### src/rtl/vga_timing_gen.sv
// Parametrised VGA raster timing generator: pixel/line counters plus registered
// sync, blanking, display-enable and line/frame start strobes.
module vga_timing_gen #(
    parameter int   H_ACTIVE = 1024,
    parameter int   H_FP     = 24,
    parameter int   H_SYNC   = 136,
    parameter int   H_BP     = 160,
    parameter int   V_ACTIVE = 768,
    parameter int   V_FP     = 3,
    parameter int   V_SYNC   = 6,
    parameter int   V_BP     = 29,
    parameter logic HS_POL   = 1'b1,
    parameter logic VS_POL   = 1'b1,
    parameter int   CNT_W    = 11
) (
    input  logic             clk,
    input  logic             rst_n,
    input  logic             pix_en,
    input  logic             resync,
    output logic [CNT_W-1:0] hcount,
    output logic [CNT_W-1:0] vcount,
    output logic             hblnk,
    output logic             vblnk,
    output logic             hsync,
    output logic             vsync,
    output logic             active,
    output logic             line_start,
    output logic             frame_start
);

    localparam int H_TOTAL = H_ACTIVE + H_FP + H_SYNC + H_BP;
    localparam int V_TOTAL = V_ACTIVE + V_FP + V_SYNC + V_BP;

    localparam logic [CNT_W-1:0] H_LAST     = CNT_W'(H_TOTAL - 1);
    localparam logic [CNT_W-1:0] V_LAST     = CNT_W'(V_TOTAL - 1);
    localparam logic [CNT_W-1:0] H_BLK      = CNT_W'(H_ACTIVE);
    localparam logic [CNT_W-1:0] V_BLK      = CNT_W'(V_ACTIVE);
    localparam logic [CNT_W-1:0] HS_START   = CNT_W'(H_ACTIVE + H_FP);
    localparam logic [CNT_W-1:0] HS_END     = CNT_W'(H_ACTIVE + H_FP + H_SYNC);
    localparam logic [CNT_W-1:0] VS_START   = CNT_W'(V_ACTIVE + V_FP);
    localparam logic [CNT_W-1:0] VS_END     = CNT_W'(V_ACTIVE + V_FP + V_SYNC);

    if ((H_TOTAL - 1) >= (2 ** CNT_W) || (V_TOTAL - 1) >= (2 ** CNT_W)) begin : g_cnt_w_err
        $fatal(1, "vga_timing_gen: CNT_W too small for H_TOTAL/V_TOTAL");
    end
    if (H_FP == 0 || H_SYNC == 0 || H_BP == 0 || V_FP == 0 || V_SYNC == 0 || V_BP == 0)
    begin : g_zero_err
        $fatal(1, "vga_timing_gen: porch and sync parameters must be non-zero");
    end

    logic [CNT_W-1:0] hcount_q, hcount_d;
    logic [CNT_W-1:0] vcount_q, vcount_d;
    logic             hblnk_q, hblnk_d;
    logic             vblnk_q, vblnk_d;
    logic             hsync_q, hsync_d;
    logic             vsync_q, vsync_d;
    logic             active_q, active_d;
    logic             line_start_q, line_start_d;
    logic             frame_start_q, frame_start_d;
    logic             pend_q, pend_d;

    always_comb begin
        hcount_d      = hcount_q;
        vcount_d      = vcount_q;
        line_start_d  = 1'b0;
        frame_start_d = 1'b0;
        pend_d        = pend_q;

        if (pix_en) begin
            pend_d = 1'b0;
            // A resync landing on the natural wrap collapses into the same (0,0) load.
            if (resync || pend_q) begin
                hcount_d      = '0;
                vcount_d      = '0;
                line_start_d  = 1'b1;
                frame_start_d = 1'b1;
            end else if (hcount_q == H_LAST) begin
                hcount_d     = '0;
                line_start_d = 1'b1;
                if (vcount_q == V_LAST) begin
                    vcount_d      = '0;
                    frame_start_d = 1'b1;
                end else begin
                    vcount_d = vcount_q + 1'b1;
                end
            end else begin
                hcount_d = hcount_q + 1'b1;
            end
        end else begin
            pend_d = pend_q | resync;
        end

        // Decoded from next-state counters so the registered flags line up with the counts.
        hblnk_d  = (hcount_d >= H_BLK);
        vblnk_d  = (vcount_d >= V_BLK);
        hsync_d  = (hcount_d >= HS_START && hcount_d < HS_END) ? HS_POL : ~HS_POL;
        vsync_d  = (vcount_d >= VS_START && vcount_d < VS_END) ? VS_POL : ~VS_POL;
        active_d = ~hblnk_d & ~vblnk_d;
    end

    always_ff @(posedge clk or negedge rst_n) begin
        if (!rst_n) begin
            hcount_q      <= '0;
            vcount_q      <= '0;
            hblnk_q       <= 1'b0;
            vblnk_q       <= 1'b0;
            hsync_q       <= ~HS_POL;
            vsync_q       <= ~VS_POL;
            active_q      <= 1'b1;
            line_start_q  <= 1'b0;
            frame_start_q <= 1'b0;
            pend_q        <= 1'b0;
        end else begin
            hcount_q      <= hcount_d;
            vcount_q      <= vcount_d;
            hblnk_q       <= hblnk_d;
            vblnk_q       <= vblnk_d;
            hsync_q       <= hsync_d;
            vsync_q       <= vsync_d;
            active_q      <= active_d;
            line_start_q  <= line_start_d;
            frame_start_q <= frame_start_d;
            pend_q        <= pend_d;
        end
    end

    assign hcount      = hcount_q;
    assign vcount      = vcount_q;
    assign hblnk       = hblnk_q;
    assign vblnk       = vblnk_q;
    assign hsync       = hsync_q;
    assign vsync       = vsync_q;
    assign active      = active_q;
    assign line_start  = line_start_q;
    assign frame_start = frame_start_q;

endmodule

### config.mk
export PLATFORM = asap7
export DESIGN_NAME = vga_timing_gen
export DESIGN_NICKNAME = d
export VERILOG_FILES = /design/src/rtl/vga_timing_gen.sv
export SDC_FILE = /design/constraint.sdc
export NUM_CORES = 1
export LEC_CHECK = 0
export ABC_AREA = 0
export BUFFER_PORTS_ARGS = -buffer_cell BUFx2_ASAP7_75t_R
export CORE_MARGIN = 3
export CORE_UTILIZATION = 55
export CORNER = WC
export CTS_BUF_LIST = BUFx16f_ASAP7_75t_R
export DETAILED_ROUTE_END_ITERATION = 12
export PLACE_DENSITY = 0.82
export REMOVE_ABC_BUFFERS = 1
export SYNTH_ARGS = -nofsm -noshare
export SYNTH_HDL_FRONTEND = slang
export SYNTH_SLANG_ARGS = --single-unit
### constraint.sdc
# times in ps, capacitances in fF
create_clock -name clk -period 1400 [get_ports clk]
set_clock_uncertainty 20 [all_clocks]
set_input_delay 210 -clock clk [delete_from_list [all_inputs] [get_ports clk]]
set_output_delay 210 -clock clk [all_outputs]
set_load 5 [all_outputs]
==> results of run 1 <==
==> flip-flops by register name (all words and copies together), names as in the netlist <==
name / count
pend_q: 1
frame_start: 1
hsync: 1
vsync: 1
vblnk: 1
active: 1
hblnk: 1
line_start: 1
vcount: 11
hcount: 10
==> layout by cell type, fill, tap and decap left out, drive strengths merged <==
cell type and count:
INV 46, BUF 37, DFFASRHQN 29, TIEHI 29, OR3 17, AND3 10, NAND2 10, NOR2 9
AO21 9, OAI21 8, AND2 8, OR4 8, AND4 6, AND5 5, OA21 4, OR2 4
NOR3 3, AO32 3, AOI21 3, OA211 2, XNOR2 2, AO211 2, AOI211 2, OA22 2
OR5 2, OAI22 1, AOI221 1, AO31 1, AOI22 1, NAND3 1
==> per-layer routing <==
| metal | global-route usage [%] | wire (um) | part of all wire [%] |
|---|---|---|---|
| M2 | 8.35 | 196 | 34 |
| M3 | 8.27 | 286 | 49 |
| M4 | 2.65 | 76 | 13 |
| M5 | 1.08 | 19 | 3.3 |
| M6 | 0 | 0 | 0 |
| M7 | 0 | 0 | 0 |
==> area by class of cell <==
type	instances	share of cell area [%]
Multi-Input combinational cell	124	40.4
Sequential cell	29	33.3
Timing Repair Buffer	32	7.06
Inverter	44	5.87
Clock buffer	5	4.86
Tap cell	50	4.42
Tie cell	29	3.84
Clock inverter	2	0.309
==> worst max-delay path: stages <==
cell and delay (ps):
BUFx2 62, INVx1 83, OR3x1 109, AO21x1 59, AND2x2 37, OA22x2 40
INVx1 20, AO211x2 41, AND4x2 51
==> power breakdown <==
group	total [mW]	switching [mW]	leakage, nW	internal [mW]
clock network	0.0274	0.00798	36.4	0.0194
registers	0.0125	0.000497	55.7	0.0119
logic	0.00491	0.00314	266	0.00150
==> worst max path at each step <==
| stage | slack [ps] | end | cells past startpoint | startpoint |
|---|---|---|---|---|
| after global placement | 637 | vsync | 9 | pix_en |
| after detailed placement | 630 | vsync | 9 | pix_en |
| after CTS | 684 | vsync | 9 | pix_en |
| after global routing | 667 | vsync | 9 | pix_en |
| final | 681 | vsync | 9 | pix_en |
| after floorplan | 761 | vsync | 7 | pix_en |
==> cell families after synthesis <==
kind of cell / after synthesis
AOI/OAI and AO/OA: 39
xor gates and xnor gates: 2
buffers and inverters: 56
DFF: 29
other: 1
and+or+nand+nor: 83
==> impl_metrics.tcl, run 1 <==
set metrics [dict create \
    timing.max_cap.violations 0 \
    hp-class "flop to flop" \
    cp_max_fo 17 \
    ctsHoldBuffers 0 \
    synth_xor_area_share_pct 1.17 \
    finalWirelength_um 578 \
    drc 0 \
    num-fill-cells 265 \
    drive_gt1_share_pct 25.7 \
    required_ps 1399 \
    leakage_nw 358 \
    crit_type "primary input to flop" \
    arrival_ps 718 \
    gp_congestion 0.490 \
    startpoint_type "primary input" \
    period_share_pct 51.4 \
    multi_input_area_um2 13.3 \
    rsz0062_at_grt "no" \
    max_freq_mhz 1390 \
    period_minus_slack_ps 719 \
    yosys_register_bits 29 \
    grt_pass1_wl_um 904 \
    drt_first_pass_iters 3 \
    tightestPinTransition_ps 195 \
    powerDensity_nw_per_um2 1360 \
    whs_ps 76.9 \
    die-area_um2 170 \
    synth_area_leaders "DFFASRHQNx1, INVx1, OR3x1" \
    cts_buffers 5 \
    fp-row-count 25 \
    drtIter0Drc 28 \
    htree_levels 2 \
    avgSynthCellArea_um2 0.130 \
    dp.cells 308 \
    clk_path_buf_depth 2 \
    die_height_um 13.1 \
    vias 2030 \
    power.total_mw 0.0448 \
    synth.most_common_cell "INVx1" \
    reg2reg_depth 7 \
    io_pins 33 \
    outcome "finished, final reports clean" \
    wl_per_cell_um 1.83 \
    synth_compound_area_share_pct 17.9 \
    cts_tree "built" \
    worstReg2RegStart "hcount[0]" \
    netlist_top_cells_count "INVx1, DFFASRHQNx1, OR3x1" \
    r2r-end "vsync" \
    start_util_pct 57.7 \
    synth_comb_area_leader "simple AND/OR/NAND/NOR gates" \
    syn_inst 210 \
    hp-start "hcount[4]" \
    max_slew_margin_pct 39.1 \
    yosys.area_share.simple_pct 29.7 \
    ctsResizeCount 0 \
    detailed_place_hpwl_um 462 \
    area_growth_pct 20.8 \
    vias_per_cell 6.44 \
    die_w_um 13.1 \
    finalHoldViolCount 0 \
    insertion_delay_ps 55 \
    synth_warnings 1 \
    critPathCaptureType "flop" \
    ys.flop_type "DFFASRHQNx1" \
    final_cells 315 \
    final_util_pct 69.7 \
    r2r_slack_ps 760 \
    synth.distinct_cells 37 \
    io_buffers 32 \
    tns_ps 0 \
    slew_violations 0 \
    grt_usage_pct 4.18 \
    hold_depth 1 \
    cts-root-buf "BUFx16f" \
    placeableCoreArea_um2 47.4 \
    ant_nets 0 \
    cts_setup_buffers 0 \
    yosysTopAreaCell "DFFASRHQNx1" \
    diodes 0 \
    grt_max_degree 30 \
    register_area_um2 11.0 \
    finalSetupViolations 0 \
    nNetsFinal 269 \
    synth_top_area_share_pct 40.2 \
    pre_cts_ws_ps 630 \
    peakVddDrop_v 0.000536 \
    synth_fa_ha_area_share_pct 0 \
    grt_pass1_vias 1829 \
    clk_pin_slew_worst_paths_ps 13 \
    synthArstFlopShare_pct 100 \
    stdcell_area_um2 33.0 \
    dpl_cell_area_um2 31.3 \
    cts.sinks 29 \
    hold_end "hcount[4]" \
    ys_seq_area_share_pct 40.2 \
    syn_area_um2 27.3 \
    setup_ws_ps 681 \
    grt_overflow 0 \
]
(Power assumes the default switching activity.)
==> inputs of run 2 (changes only) <==
==> constraint.sdc (replaced) <==
# times in ps, capacitances in fF
create_clock -name clk -period 710 [get_ports clk]
set_clock_uncertainty 20 [all_clocks]
set_input_delay 106.5 -clock clk [delete_from_list [all_inputs] [get_ports clk]]
set_output_delay 106.5 -clock clk [all_outputs]
set_load 5 [all_outputs]
==> run 2 against run 1 <==
Against the previous run:
- non-clock buffer count is 3 higher
- register-to-register slack lost 650 ps
- combinational power is 96% higher
- sequential share of layout area decreased by 0.25 points
- clock power is 99% higher
- cell count up 1.3%
- setup slack worse by 570 ps
- sequential cell count unchanged
==> impl_metrics.tcl, run 2 (synthesis results as in run 1) <==
set metrics [dict create \
    outcome "finished, final reports clean" \
    path_delay_family "simple AND/OR/NAND/NOR gates" \
    cts_tree "built" \
    reg2reg_depth 8 \
    final_common_cell "INVx1" \
    drive_gt1_share_pct 26.0 \
    drt-m2-wl_um 197 \
    cts_buffers 5 \
    start_util_pct 57.7 \
    cp_cell_sequence "OR4x1, BUFx2, NOR3x1, AND5x1, OA21x2, OA22x2, AND5x1, AND4x2" \
    period_share_pct 85.0 \
    grt_max_degree 30 \
    worstReg2RegStart "hcount[0]" \
    grt_usage_pct 4.40 \
    powerDensity_nw_per_um2 2660 \
    cp.depth 8 \
    startpoint "hcount[0]" \
    crit_top_cell "AND5x1" \
    area_growth_pct 21.7 \
    tns_ps 0 \
    drt_first_pass_iters 2 \
    slew_violations 0 \
    detailed_place_hpwl_um 475 \
    period_minus_slack_ps 603 \
    cp-endpoint "vsync" \
    rsz0062_at_grt "no" \
    crit_type "flop to flop" \
    tightestPinTransition_ps 193 \
    hp-class "primary input to asynchronous set/reset pin" \
    drtIter0Drc 42 \
    clk_path_buf_depth 2 \
    finalHoldViolCount 0 \
    ant_nets 0 \
    vias_per_cell 6.54 \
    slowest_delay_ps 120 \
    r2r_slack_ps 107 \
    timing.max_cap.violations 0 \
    dr_wl_m3_um 301 \
    die_height_um 13.1 \
    die-area_um2 170 \
    r2r-end "vsync" \
    cpMaxStageDelayCell "DFFASRHQNx1" \
    vias 2085 \
    diodes 0 \
    finalSetupViolations 0 \
    critPathCaptureType "flop" \
    peakVddDrop_v 0.00110 \
    max_freq_mhz 1660 \
    drc 0 \
    startpoint_type "flop" \
    wl_per_cell_um 1.88 \
    nNetsFinal 272 \
    io_buffers 32 \
    fp-row-count 25 \
    grt_overflow 0 \
    insertion_delay_ps 55 \
    ctsResizeCount 0 \
    leakage_nw 361 \
    finalWirelength_um 599 \
    path_buf_inv 1 \
    cts_setup_buffers 0 \
    die_w_um 13.1 \
    max_slew_margin_pct 39.8 \
    required_ps 710 \
    power.total_mw 0.0885 \
    clk_pin_slew_worst_paths_ps 13 \
    grt_pass1_wl_um 945 \
    cp_max_fo 8 \
    placeableCoreArea_um2 47.4 \
    arrival_ps 603 \
    gp_congestion 0.523 \
    grt_pass1_vias 1874 \
    wl_m4_um 81 \
    final_cell_mix "INVx1, BUFx2, DFFASRHQNx1, TIEHIx1, OR3x1" \
    cts-root-buf "BUFx16f" \
    largest_reg_flops 11 \
    cts.sinks 29 \
    ctsHoldBuffers 0 \
    io_pins 33 \
    htree_levels 2 \
]
## run 2: cell types whose count changed in the layout (fill, tap and decap cells not counted), sizes merged
cell,before,now
BUF,37,40
INV,46,47
## run 2: metal layers
| layer | vias to the layer above | GRT usage, % | part of all wire, % |
|---|---|---|---|
| M1 | 797 | - | - |
| M2 | 1126 | 8.89 | 33 |
| M3 | 136 | 8.79 | 50 |
| M4 | 26 | 2.53 | 14 |
| M5 | 0 | 1.16 | 3.0 |
| M6 | 0 | 0 | 0 |
| M7 | - | 0 | 0 |
## run 2: power breakdown
group	internal, mW	switching [mW]	total, mW
registers	0.0235	0.000966	0.0245
clock network	0.0384	0.0159	0.0544
logic	0.00305	0.00631	0.00963
total	0.0649	0.0232	0.0885
## run 2: layout make-up
class,count,area (um^2)
Tie cell,29,1.27
Timing Repair Buffer,35,2.55
Clock inverter,3,0.131
Clock buffer,5,1.60
Inverter,44,1.94
Multi-Input combinational cell,124,13.3
Sequential cell,29,11.0
Tap cell,50,1.46
Fill cell,276,14.1
## run 2: worst min path at each step
stage                   start         to  slack (ps)  depth (start not counted)
floorplan               rst_n     active          44                          0
global placement    hcount[4]  hcount[4]          74                          1
detailed placement  hcount[4]  hcount[4]          76                          1
CTS                     rst_n  hcount[2]          75                          1
global route            rst_n  hcount[1]          79                          1
finish                  rst_n  hcount[2]          71                          1
## run 2: through the flow
step	util, %	worst slack [ps]	instances	cell area, um^2	hold slack, ps
finish	70.2	107	319	33.3	71.4
floorplan	-	108	226	27.5	43.7
CTS	70.2	107	319	33.3	74.5
detailed placement	66.6	112	311	31.5	75.9
global route	70.2	92.5	319	33.3	78.7
global placement	66.6	119	311	31.5	73.9
==> inputs of run 3 (changes only) <==
==> constraint.sdc (replaced) <==
# times in ps, capacitances in fF
create_clock -name clk -period 560 [get_ports clk]
set_clock_uncertainty 20 [all_clocks]
set_input_delay 84 -clock clk [delete_from_list [all_inputs] [get_ports clk]]
set_output_delay 84 -clock clk [all_outputs]
set_load 5 [all_outputs]
==> run 3 against run 2 <==
Against the previous run:
- highest routed layer unchanged
- critical path depth down 1
- worst hold slack worse by 23 ps
- count of clock-buffer cells in the layout unchanged
- die area unchanged
- sequential cell count unchanged
- largest power group unchanged
==> impl_metrics.tcl, run 3 (synthesis results as in run 1) <==
set metrics [dict create \
    outcome "finished, final reports clean" \
    ant_nets 0 \
    period_minus_slack_ps 546 \
    grt_max_degree 30 \
    period_share_pct 97.5 \
    hp-class "primary input to asynchronous set/reset pin" \
    final_cells 340 \
    io_buffers 32 \
    placeableCoreArea_um2 47.4 \
    wl_per_cell_um 1.91 \
    pre_cts_ws_ps 16.4 \
    peakVddDrop_v 0.00146 \
    dp.cells 333 \
    vias 2209 \
    gp_congestion 0.535 \
    drt_first_pass_iters 4 \
    drtIter0Drc 66 \
    required_ps 561 \
    finalWirelength_um 650 \
    worstReg2RegStart "hcount[1]" \
    drive_gt1_share_pct 32.4 \
    cts-root-buf "BUFx16f" \
    rsz0062_at_grt "no" \
    grt_usage_pct 4.74 \
    final_common_cell "BUFx2" \
    htree_levels 2 \
    slowest_delay_ps 89 \
    tns_ps 0 \
    cp_cell_sequence "OR4x1, OR3x1, OR5x2, XNOR2x2, AND3x1, AND5x1, AND4x2" \
    io_pins 33 \
    start_util_pct 57.7 \
    finalHoldViolCount 0 \
    grt_pass1_vias 2100 \
    wl_m4_um 87 \
    max_slew_margin_pct 38.4 \
    path_delay_family "simple AND/OR/NAND/NOR gates" \
    die-area_um2 170 \
    startpoint "hcount[1]" \
    drt-m2-wl_um 212 \
    cpMaxStageDelayCell "DFFASRHQNx1" \
    die_height_um 13.1 \
    timing.max_cap.violations 0 \
    final_cell_mix "BUFx2, INVx1, DFFASRHQNx1, TIEHIx1, OR3x1" \
    clk_path_buf_depth 2 \
    diodes 0 \
    slew_violations 0 \
    critPathCaptureType "flop" \
    power.total_mw 0.113 \
    cts_buffers 5 \
    setup_ws_ps 13.8 \
    grt_overflow 0 \
    cts.sinks 29 \
    dr_wl_m3_um 326 \
    nNetsFinal 294 \
    startpoint_type "flop" \
    clk_pin_slew_worst_paths_ps 12 \
    insertion_delay_ps 55 \
    tightestPinTransition_ps 197 \
    cts_tree "built" \
    leakage_nw 397 \
    fp-row-count 25 \
    area_growth_pct 28.1 \
    detailed_place_hpwl_um 520 \
    cp_max_fo 3 \
    drc 0 \
    grt_pass1_wl_um 1030 \
    arrival_ps 547 \
    die_w_um 13.1 \
    vias_per_cell 6.50 \
    max_freq_mhz 1830 \
    crit_type "flop to flop" \
    path_buf_inv 0 \
    largest_reg_flops 11 \
    finalSetupViolations 0 \
    powerDensity_nw_per_um2 3230 \
]
-- run 3: routing by layer --
layer	GRT usage, %	vias to the layer above	part of all wire, %
M1	-	839	-
M4	2.37	24	13
M5	1.25	0	3.7
M6	0	0	0
M3	9.70	153	50
M2	9.61	1193	33
M7	0	-	0
-- run 3: final cells by class --
class                      instances  area [um^2]
tie                               29         1.27
sequential                        29         11.0
multi-input combinational        124         13.5
tap                               50         1.46
clock inverter                     2        0.102
inverter                          44         1.94
clock buffer                       5         1.60
fill                             246         12.4
timing repair buffer              57         4.18
-- run 3: repair_timing --
item / CTS / global route
setup buffers: 0 / 0
hold buffers: 0 / 0
resized for setup: 0 / 1
endpoints found under the setup margin: 0 / 1
-- run 3: final timing paths --
| kind | end | slack [ps] | cells past startpoint |
|---|---|---|---|
| worst min register to register | vcount[9] | 92 | 2 |
| worst max-delay path | vsync | 14 | 7 |
| worst min-delay path | hcount[9] | 48 | 1 |
| max in group asynchronous | active | 381 | 1 |
| min in group clk | pend_q | 67 | 3 |
| worst max register to register | vsync | 14 | 7 |
-- run 3: power breakdown --
part	switching, mW	internal (mW)
registers	0.000505	0.0298
clock network	0.0201	0.0485
logic	0.00907	0.00481
-- run 3: metrics by stage --
stage	instance area [um^2]	hold WS (ps)	util (%)
floorplan	27.5	21.2	-
global placement	33.2	88.7	70.0
detailed placement	33.2	90.6	70.0
CTS	34.9	52.9	73.6
global route	35.0	54.3	73.9
finish	35.0	47.9	73.9
